==> config.mk <==
export PLATFORM = ihp-sg13g2
export DESIGN_NAME = tia_bus_writer
export DESIGN_NICKNAME = d
export VERILOG_FILES = /design/src/rtl/tia_bus_writer_pkg.sv /design/src/rtl/tia_bus_writer_fifo.sv /design/src/rtl/tia_bus_writer.sv
export SDC_FILE = /design/constraint.sdc
export NUM_CORES = 1
export LEC_CHECK = 0
export ABC_AREA = 1
export BUFFER_PORTS_ARGS = -buffer_cell sg13g2_buf_2
export CORE_UTILIZATION = 30
export DETAILED_ROUTE_END_ITERATION = 7
export GPL_ROUTABILITY_DRIVEN = 0
export PLACE_DENSITY = 0.57
export SYNTH_ARGS = -nofsm -noshare
export SYNTH_HDL_FRONTEND = slang
export SYNTH_SLANG_ARGS = --single-unit
==> constraint.sdc <==
create_clock -name clk -period 1.7 [get_ports clk]
set_input_delay 0.34 -clock clk [delete_from_list [all_inputs] [get_ports clk]]
set_output_delay 0.34 -clock clk [all_outputs]
set_load 0.01 [all_outputs]
==> src/rtl/tia_bus_writer_pkg.sv <==
// Shared constants, state encoding and command record for the TIA bus writer.
package tia_bus_writer_pkg;

    localparam int         CPU_PHASES     = 3;
    localparam logic [5:0] IDLE_ADDR_DEF  = 6'h3f;
    localparam logic [5:0] WSYNC_ADDR_DEF = 6'h02;
    localparam int         CMD_W          = 14;

    typedef enum logic {
        RUN   = 1'b0,
        STALL = 1'b1
    } state_t;

    typedef struct packed {
        logic [5:0] addr;
        logic [7:0] data;
    } cmd_t;

endpackage

==> src/rtl/tia_bus_writer_fifo.sv <==
// Command FIFO with show-ahead head entry so the bus registers can load it on the pop edge.
module tia_cmd_fifo
    import tia_bus_writer_pkg::*;
#(
    parameter int DEPTH = 16,
    parameter int LW    = $clog2(DEPTH + 1)
) (
    input  logic          clk,
    input  logic          reset_bar,
    input  logic          push,
    input  cmd_t          push_data,
    input  logic          pop,
    output cmd_t          pop_data,
    output logic [LW-1:0] level
);
    localparam int AW = $clog2(DEPTH);

    cmd_t          mem [DEPTH];
    logic [AW-1:0] wr_ptr_reg;
    logic [AW-1:0] rd_ptr_reg;
    logic [LW-1:0] level_reg;
    logic          push_ok;
    logic          pop_ok;

    assign push_ok  = push && (level_reg != LW'(DEPTH));
    assign pop_ok   = pop && (level_reg != '0);
    assign pop_data = mem[rd_ptr_reg];
    assign level    = level_reg;

    always_ff @(posedge clk) begin
        if (push_ok) begin
            mem[wr_ptr_reg] <= push_data;
        end
    end

    always_ff @(posedge clk or negedge reset_bar) begin
        if (!reset_bar) begin
            wr_ptr_reg <= '0;
            rd_ptr_reg <= '0;
            level_reg  <= '0;
        end else begin
            if (push_ok) wr_ptr_reg <= wr_ptr_reg + 1'b1;
            if (pop_ok)  rd_ptr_reg <= rd_ptr_reg + 1'b1;
            case ({push_ok, pop_ok})
                2'b10:   level_reg <= level_reg + 1'b1;
                2'b01:   level_reg <= level_reg - 1'b1;
                default: level_reg <= level_reg;
            endcase
        end
    end

endmodule

==> src/rtl/tia_bus_writer.sv <==
// Replays queued TIA register writes as 3-clk 6507 bus cycles, halting after WSYNC until rdy.
module tia_bus_writer
    import tia_bus_writer_pkg::*;
#(
    parameter int         FIFO_DEPTH = 16,
    parameter logic [5:0] IDLE_ADDR  = IDLE_ADDR_DEF,
    parameter logic [5:0] WSYNC_ADDR = WSYNC_ADDR_DEF,
    parameter int         CYCLE_W    = 16,
    parameter int         LW         = $clog2(FIFO_DEPTH + 1)
) (
    input  logic               clk,
    input  logic               reset_bar,
    input  logic               cmd_valid,
    output logic               cmd_ready,
    input  logic [5:0]         cmd_addr,
    input  logic [7:0]         cmd_data,
    input  logic               rdy,
    output logic [5:0]         a,
    output logic [7:0]         d,
    output logic               w_bar,
    output logic               phi2,
    output logic [CYCLE_W-1:0] cpu_cycle,
    output logic               stalled,
    output logic [LW-1:0]      fifo_level
);
    logic [1:0]         ph_reg, ph_next;
    state_t             state_reg, state_next;
    logic [5:0]         a_reg, a_next;
    logic [7:0]         d_reg, d_next;
    logic               w_bar_reg, w_bar_next;
    logic [CYCLE_W-1:0] cycle_reg, cycle_next;
    logic               ready_en_reg;
    logic               boundary;
    logic               push;
    logic               pop;
    cmd_t               head;

    tia_cmd_fifo #(.DEPTH(FIFO_DEPTH), .LW(LW)) u_fifo (
        .clk       (clk),
        .reset_bar (reset_bar),
        .push      (push),
        .push_data ({cmd_addr, cmd_data}),
        .pop       (pop),
        .pop_data  (head),
        .level     (fifo_level)
    );

    // Ready is held low through reset and opens on the first clock afterwards.
    assign cmd_ready = ready_en_reg && (fifo_level != LW'(FIFO_DEPTH));
    assign push      = cmd_valid && cmd_ready;
    assign boundary  = (ph_reg == 2'(CPU_PHASES - 1));
    assign phi2      = (ph_reg != 2'(CPU_PHASES - 1));
    assign a         = a_reg;
    assign d         = d_reg;
    assign w_bar     = w_bar_reg;
    assign cpu_cycle = cycle_reg;
    assign stalled   = (state_reg == STALL);

    always_comb begin
        ph_next    = boundary ? 2'd0 : ph_reg + 2'd1;
        state_next = state_reg;
        a_next     = a_reg;
        d_next     = d_reg;
        w_bar_next = w_bar_reg;
        cycle_next = cycle_reg;
        pop        = 1'b0;
        if (boundary) begin
            cycle_next = cycle_reg + 1'b1;
            a_next     = IDLE_ADDR;
            d_next     = 8'h00;
            w_bar_next = 1'b1;
            // A released stall falls straight into the RUN rule on the same boundary.
            if (state_reg == RUN || rdy) begin
                state_next = RUN;
                if (fifo_level != '0) begin
                    pop        = 1'b1;
                    a_next     = head.addr;
                    d_next     = head.data;
                    w_bar_next = 1'b0;
                    if (head.addr == WSYNC_ADDR) state_next = STALL;
                end
            end
        end
    end

    always_ff @(posedge clk or negedge reset_bar) begin
        if (!reset_bar) begin
            ph_reg       <= 2'd0;
            state_reg    <= RUN;
            a_reg        <= IDLE_ADDR;
            d_reg        <= 8'h00;
            w_bar_reg    <= 1'b1;
            cycle_reg    <= '0;
            ready_en_reg <= 1'b0;
        end else begin
            ph_reg       <= ph_next;
            state_reg    <= state_next;
            a_reg        <= a_next;
            d_reg        <= d_next;
            w_bar_reg    <= w_bar_next;
            cycle_reg    <= cycle_next;
            ready_en_reg <= 1'b1;
        end
    end

endmodule
==> run metrics, run 1 <==
status finished clean; Max-Cap Viols 0; vias per cell 5.69; crit path max fanout 5; CTS H-Tree Depth 3; power per cell area just under 900 nW/µm²; Total GRT Usage approximately 6.6%; CTS Buffer Depth 3; clock skew ~0.012 ns; residual DRC count 0; clock sink count 272; wire per inst 26.8 µm; Largest register FFs about 220; clock buffer count from CTS between 40 and 50; Avg Inst Size Synth around 16 µm²; startpoint types flop; CTS tree done; total gr overflow 0; initial antenna violation count 0; largest net degree at the start of global routing 9; Peak VDD IR 16.8 mV; Hold Path Class primary input to asynchronous set/reset pin; via count ~10000; die area between 90000 and 100000 µm²; max-fanout violation count 0; Cell Area, Placed between 20000 and 30000 µm²; Initial DRC Count roughly 440; Port Buffers 56; Chip Width 310 µm; CTS root buf buf_8; Worst-path clk slew around 0.03 ns; Rows between 70 and 80; initial core utilization 30.3%; Post-Syn Area ~23000 µm²; Seq cells post-synth roughly 270; worst slew pin tran 0.360 ns; post-synth top area share approximately three fifths; die height 310 µm; fin crit share between 90% and 100%; number of global-route vias before repair 10600; post-synthesis instance total ~1400; kind of critical path flop to flop; worst endpoint required time roughly 1.9 ns; Ys Warns 1; Slew Limit Fails 0; most common cell after layout, fill and taps aside nand2_1; HPWL Detailed around 37000 µm; ant diodes 0; Core ar. ~75000 µm²; Seq/Total Area, Yosys between 50% and 60%; Tapcells 0; Rel. slew slack between 80% and 90%; RSZ-0062 raised after global routing no; most frequent cells in the layout nand2_1, dfrbpq_1, o21ai_1; area grow syn2layout 22.8%; leakage power about 3100 nW; top cell type by total area after synthesis dfrbpq_1; I/O Pins 57; Worst Setup End Kind flop; # setup viols final 0; Final min period roughly 1.6 ns; crit path DAT ~1.8 ns; global-route wire length before repair around 74000 µm; layout cell share with drive strength beyond 1 9.89%; clock insertion delay at the later pin of the skew report 0.32 ns; setup_tns 0 ns; final count of hold timing violations 0; Synth cell types 24; Synth area leaders dfrbpq_1, nand2_1, o21ai_1, nand3_1, nand2b_1; DRT Pass-1 Iters 4; Finished Cell Area 27800 µm²; final net count between 1500 and 2000; maximum clock frequency 640 MHz; total wire length a little under 50000 µm; Post-DRT Antenna Nets 0
==> cell usage after synthesis, drive strengths merged <==
cell type  number
o21ai         247
dfrbpq        272
nand2b        100
buf           104
a21o            9
nand3         126
nand4           4
a21oi          64
a22oi          20
tiehi           1
inv            55
nor3           12
nand2         312
nor2           18
nand3b          1
and2            5
xnor2          20
xor2            2
nor2b          10
==> worst max-delay path, stage by stage (launching register included) <==
cell,delay (ns)
dfrbpq_1,0.22
nor2_1,0.11
nand3_1,0.12
nand3_1,0.08
buf_4,0.12
buf_2,0.09
nand2_1,0.15
inv_1,0.11
nand2_1,0.10
nand2_1,0.08
nor2_1,0.06
o21ai_1,0.05
nand2_1,0.08
xnor2_1,0.09
==> per-layer routing <==
| layer | up-vias | global-route usage, % | wire length (µm) |
|---|---|---|---|
| Metal1 | 5446 | - | - |
| Metal4 | 5 | 0.0527 | 1040 |
| Metal2 | 4672 | 14.4 | 23300 |
| Metal5 | - | 0 | 44 |
| Metal3 | 172 | 11.9 | 24000 |
==> through the flow <==
stage	hold slack [ns]	total power (W)	util, %	setup WS, ns	instances
after detailed placement	0.257	0.0187	34.5	-0.161	1757
after CTS	0.234	0.0245	37.2	0.0361	1806
after floorplan	0.239	0.0164	-	0.320	1606
final	0.262	0.0244	37.2	0.137	1809
after global placement	0.248	0.0186	34.5	-0.0818	1757
after global routing	0.232	0.0256	37.2	0.0120	1809
==> layout make-up <==
| class | instances | area [µm²] |
|---|---|---|
| flip-flops and latches | 272 | 13300 |
| tie cells | 225 | 1630 |
| multi-input cells | 950 | 8270 |
| fillers | 4777 | 46900 |
| clock buffers | 49 | 2030 |
| inverters | 55 | 301 |
| repair buffers | 258 | 2270 |
==> worst paths after layout <==
kind | startpoint | to | slack (ns) | cells past startpoint
max | u_fifo.level[0] | u_fifo.level[4] | 0.14 | 13
min | reset_bar | u_fifo.level[2] | 0.26 | 1
max reg2reg | u_fifo.level[0] | u_fifo.level[4] | 0.14 | 13
min reg2reg | ph_reg[1] | ph_reg[1] | 0.26 | 1
max in group asynchronous | reset_bar | u_fifo.rd_ptr_reg[0] | 0.93 | 3
min in group clk | ph_reg[1] | ph_reg[1] | 0.26 | 1
==> kinds of logic (layout without fill, tap and decap cells) <==
family                    after synthesis  in the layout  synth area share, %
and+or+nand+nor                       588            588                 21.1
buffers and inverters                 159            362                 4.78
AOI/OAI and AO/OA                     340            340                 13.9
xor gates and xnor gates               22             22                 1.41
other                                   1            225               0.0320
DFF                                   272            272                 58.8
==> what timing repair did <==
action	4_1_cts	5_1_grt
cloned	0	0
pin swaps	0	2
hold buffers	0	0
setup endpoints to repair	18	85
gates resized for setup	3	5
setup buffers	0	3
==> report_power, final <==
group          switching [W]  total [W]  internal [W]
registers           0.000870     0.0130        0.0121
clock network        0.00194    0.00574       0.00379
logic                0.00330    0.00566       0.00236
Power figures use the tool's default switching activity.
==> run 2: changes to the inputs <==
- CORE_UTILIZATION: 30 -> 59
- PLACE_DENSITY: 0.57 -> 0.91
==> run metrics, run 2 (synthesis results as in run 1) <==
status finished clean; Rows 51 (-29%); reg2reg start u_fifo.rd_ptr_reg[1]; kind of critical path flop to flop; total wire length 53000 µm (+9.4%); startpoint types flop; layout cell share with drive strength beyond 1 10.0% (+0.16 points); power per cell area 893 nW/µm² (+1.9%); most frequent cells in the layout nand2_1, dfrbpq_1, o21ai_1; reg2reg end d[1]; Hold Path Class primary input to flop; worst-path cell chain inv_1 > buf_1 > buf_2 > buf_1 > nand3_1 > nand3_1 > nand3_1 > a21oi_1 > a21o_1; CTS tree done; leakage power 837 nW (-73%); max-fanout violation count 0 (unchanged); die area 53400 µm² (-44%); most frequent CP cell nand3_1; Chip Width 231 µm (-25%); launch point of the worst path u_fifo.rd_ptr_reg[1]; via count 11600 (+12%); residual DRC count 0 (unchanged); # setup viols final 0 (unchanged); die height 231 µm (-25%); clock skew 0.00878 ns (-0.00285 ns); Worst Path Buf+Inv 4 (+1); number of global-route vias before repair 11100 (+4.7%); DRT Pass-1 Iters 5 (+1); Rel. slew slack 86.8% (+1.2 points); crit path DAT 1.80 ns (+0.05 ns); HPWL Detailed 36000 µm (-2.4%); CTS Buffer Depth 3 (unchanged); worst endpoint required time 1.89 ns (about the same); Worst Setup End Kind flop; worst slew pin tran 0.331 ns (-0.0290 ns); most common cell after layout, fill and taps aside nand2_1; clock insertion delay at the later pin of the skew report 0.31 ns (about the same); Final min period 1.61 ns (+0.0483 ns); Total GRT Usage 12.8% (+6.2 points); Core ar. 37700 µm² (-50%); WP depth 9 (-4); Worst-path clk slew 0.03 ns (about the same); area grow syn2layout 22.0%; maximum clock frequency 620 MHz (-3.0%); Metal3 wire len 21300 µm (-11%); vias per cell 6.43 (+13%); hold_sp cmd_addr[4]; Peak VDD IR 19.9 mV (+18%); Top Family by Delay on Critical Path buffers and inverters; clock sink count 272 (unchanged); Max-Cap Viols 0 (unchanged); initial antenna violation count 0 (unchanged); fin crit share 94.8% (+2.8 points); ant diodes 0 (unchanged); clock buffer count from CTS 43 (unchanged); wire per inst 29.4 µm (+9.9%); crit path max fanout 8 (+3); total gr overflow 0 (unchanged); worst hold slack 0.249 ns (-0.0128 ns); Initial DRC Count 1078 (+150%); reg2reg setup slack 0.09 ns (-0.05 ns); Slew Limit Fails 0 (unchanged); I/O Pins 57 (unchanged); CTS H-Tree Depth 3 (unchanged); initial core utilization 60.2% (+30 points); Tapcells 0 (unchanged); global-route wire length before repair 80200 µm (+8.1%); Setup crit end d[1]; final count of hold timing violations 0 (unchanged); WL Metal2 25800 µm (+11%); CTS root buf buf_8; Post-DRT Antenna Nets 0 (unchanged); Largest register FFs 224 (unchanged); max incr delay on CP 0.24 ns (+0.02 ns); slowest CP cell dfrbpq_2; DR WL Metal4 5750 µm (+450%); final net count 1815 (-0.44%); setup_tns 0 ns (unchanged); Port Buffers 56 (unchanged); largest net degree at the start of global routing 9 (unchanged); path depth of the worst reg2reg path 9 (-4)
-- run 2: layer usage --
| metal | track usage (%) | vias up | share of wire (%) |
|---|---|---|---|
| Metal1 | - | 5426 | - |
| Metal2 | 32.3 | 5336 | 49 |
| Metal3 | 18.3 | 800 | 40 |
| Metal4 | 2.15 | 12 | 11 |
| Metal5 | 0.0900 | - | 0.30 |
-- run 2: worst min path at each step --
stage,endpoint,slack (ns),cells after the start
floorplan,ph_reg[1],0.24,1
global placement,ph_reg[1],0.25,1
detailed placement,ph_reg[1],0.27,1
CTS,u_fifo.mem[6][4],0.22,3
global route,u_fifo.mem[6][4],0.22,3
finish,u_fifo.mem[4][12],0.25,3
-- run 2: worst register-to-register path, stage by stage, from the launching register on --
cell	delay, ns
dfrbpq_2	0.24
inv_1	0.07
buf_1	0.19
buf_2	0.21
buf_1	0.21
nand3_1	0.15
nand3_1	0.06
nand3_1	0.13
a21oi_1	0.13
a21o_1	0.09
-- run 2: layout make-up --
class / instances / area [µm²]
Fill cell: 1496 / 10000
Timing Repair Buffer: 250 / 2050
Multi-Input combinational cell: 950 / 8310
Sequential cell: 272 / 13300
Inverter: 55 / 305
Clock buffer: 49 / 2030
Tie cell: 225 / 1630
-- run 2: what timing repair did --
action | 4_1_cts | 5_1_grt
setup buffers | 5 | 8
hold buffers | 0 | 0
endpoints found under the setup margin | 150 | 192
pin swaps | 0 | 5
gates resized for setup | 11 | 15
-- run 2: per-stage QoR --
stage	power (W)	instance area (µm²)	utilization (%)	std cells	setup slack, ns
floorplan	0.0164	24300	-	1606	0.320
global route	0.0256	27700	73.4	1801	-0.0376
finish	0.0247	27700	73.4	1801	0.0882
global placement	0.0181	25400	67.5	1739	-0.0240
detailed placement	0.0185	25400	67.5	1739	-0.0916
CTS	0.0244	27500	73.1	1793	-0.110
-- run 2: power breakdown --
| part | internal, W | switching (W) |
|---|---|---|
| Combinational | 0.00221 | 0.00360 |
| Sequential | 0.0121 | 0.00103 |
| Clock | 0.00379 | 0.00193 |
==> run 3: changes to the inputs <==
- GPL_TIMING_DRIVEN: not set -> 0
==> run metrics, run 3 (synthesis results as in run 1) <==
power share of the clock group 22.2% (-1.0 points); # setup viols final 1 (+1); clock buffer count from CTS 43 (unchanged); Worst Setup End Kind flop; CTS H-Tree Depth 3 (unchanged); status finished, violations left; maximum clock frequency 585 MHz (-5.7%); Rows 51 (unchanged); Metal3 wire len 24200 µm (+14%); most common cell after layout, fill and taps aside nand2_1; leakage power 811 nW (-3.1%); I/O Pins 57 (unchanged); path depth of the worst reg2reg path 12 (+3); clock sink count 272 (unchanged); via count 12900 (+11%); setup ws final -0.00944 ns (-0.0977 ns); Chip Width 231 µm (unchanged); sw frac 28.7% (+2.1 points); initial antenna violation count 0 (unchanged); largest net degree at the start of global routing 9 (unchanged); Tapcells 0 (unchanged); crit path max fanout 8 (unchanged); layout cell share with drive strength beyond 1 13.1% (+3.1 points); vias per cell 6.94 (+8.0%); reg2reg start u_fifo.level[1]; Slew Limit Fails 0 (unchanged); Core ar. 37700 µm² (unchanged); failing checks negative setup slack; clock skew 0.0143 ns (+0.00547 ns); global-route wire length before repair 89800 µm (+12%); Peak VDD IR 28.1 mV (+41%); Max-Cap Viols 0 (unchanged); total gr overflow 0 (unchanged); Rel. slew slack 88.3% (+1.4 points); worst hold slack 0.235 ns (-0.0143 ns); startpoint types flop; die area 53400 µm² (unchanged); max-fanout violation count 0 (unchanged); reg2reg setup slack -0.009 ns (-0.10 ns); initial core utilization 60.2% (unchanged); Initial DRC Count 1605 (+49%); part of the power in registers 50.4% (-2.9 points); number of global-route vias before repair 11700 (+5.4%); wire per inst 35.3 µm (+20%); clock insertion delay at the later pin of the skew report 0.31 ns (about the same); worst slew pin tran 0.295 ns (-0.0362 ns); most frequent cells in the layout nand2_1, dfrbpq_1, o21ai_1; Comb pwr share 27.4% (+3.9 points); P_sw 0.00747 W (+14%); power per cell area 911 nW/µm² (+2.0%); CTS root buf buf_8; DRT Pass-1 Iters 5 (unchanged); Largest register FFs 224 (unchanged); Port Buffers 56 (unchanged); Internal 0.0186 W (+2.5%); Total GRT Usage 14.7% (+1.9 points); Worst-path clk slew 0.03 ns (about the same); reg2reg end u_fifo.mem[10][2]; kind of critical path flop to flop; crit path DAT 1.85 ns (+0.05 ns); DR WL Metal4 11900 µm (+110%); Final min period 1.71 ns (+0.0977 ns); fin crit share 101% (+5.7 points); pre-CTS WS -0.464 ns (-0.373 ns); final net count 1867 (+2.9%); WL Metal2 28600 µm (+11%); residual DRC count 0 (unchanged); Post-DRT Antenna Nets 0 (unchanged); Hold Path Class primary input to asynchronous set/reset pin; ant diodes 0 (unchanged); CTS tree done; final count of hold timing violations 0 (unchanged); CTS Buffer Depth 3 (unchanged); die height 231 µm (unchanged); Post-CTS Hold Fix Bufs 0 (unchanged); area grow syn2layout 26.2%; worst endpoint required time 1.84 ns (-0.05 ns); total wire length 65400 µm (+24%); fillers 1355 (-9.4%); HPWL Detailed 42700 µm (+19%)
## run 3: what timing repair did
item / in CTS / in global routing
setup endpoints to repair: 182 / 180
pin swaps: 5 / 18
gates resized for setup: 103 / 96
setup buffers: 18 / 16
## run 3: metrics by stage
stage                     area, µm²  utilization [%]  power (W)  instances  TNS (ns)
after floorplan               24300                -     0.0164       1606         0
after global placement        24800             65.9     0.0182       1662     -3.61
after detailed placement      25600             68.0     0.0189       1773    -23.08
after CTS                     28100             74.6     0.0251       1840  -0.00800
after global routing          28600             76.0     0.0268       1853     -1.31
final                         28600             76.0     0.0261       1853  -0.00944
## run 3: worst max path at each step
stage / from / to / slack (ns) / cells after the start
final: u_fifo.level[1] / u_fifo.mem[10][2] / -0.009 / 12
after global routing: u_fifo.level[1] / u_fifo.mem[10][2] / -0.10 / 12
after CTS: u_fifo.level[2] / u_fifo.wr_ptr_reg[2] / -0.008 / 18
after detailed placement: u_fifo.rd_ptr_reg[1] / d[7] / -0.46 / 13
after global placement: u_fifo.rd_ptr_reg[1] / d[7] / -0.25 / 9
after floorplan: cpu_cycle[0] / cpu_cycle[15] / 0.32 / 8
## run 3: per-layer routing
| metal | vias up | global-route usage, % | share of wire, % |
|---|---|---|---|
| Metal2 | 5861 | 36.1 | 44 |
| Metal5 | - | 0 | 1.1 |
| Metal3 | 1381 | 20.7 | 37 |
| Metal4 | 75 | 3.92 | 18 |
| Metal1 | 5543 | - | - |
## run 3: area by class of cell
type | instances | area [µm²] | area share (%)
sequential | 272 | 13300 | 46.6
multi-input combinational | 950 | 8330 | 29.1
timing repair buffer | 199 | 2080 | 7.26
clock buffer | 49 | 2030 | 7.08
tie | 225 | 1630 | 5.71
buffer | 103 | 900 | 3.15
inverter | 55 | 316 | 1.10
## run 3: power by group through the flow
stage	Combinational, W	Sequential, W	Clock, W
5_1_grt	0.00765	0.0132	0.00595
3_3_place_gp	0.00529	0.0129	0
2_1_floorplan	0.00365	0.0128	0
3_5_place_dp	0.00592	0.0130	0
4_1_cts	0.00639	0.0130	0.00568
6_report	0.00715	0.0131	0.00578
## run 3: critical path, cell delays in order, from the launching register on
cell and delay (ns):
dfrbpq_2 0.20, nor2_1 0.07, nand3_1 0.05, nand3_1 0.13, buf_8 0.12, buf_1 0.07
nor3_2 0.17, nand2_1 0.09, buf_1 0.10, buf_2 0.14, buf_1 0.11, buf_4 0.12
o21ai_1 0.18
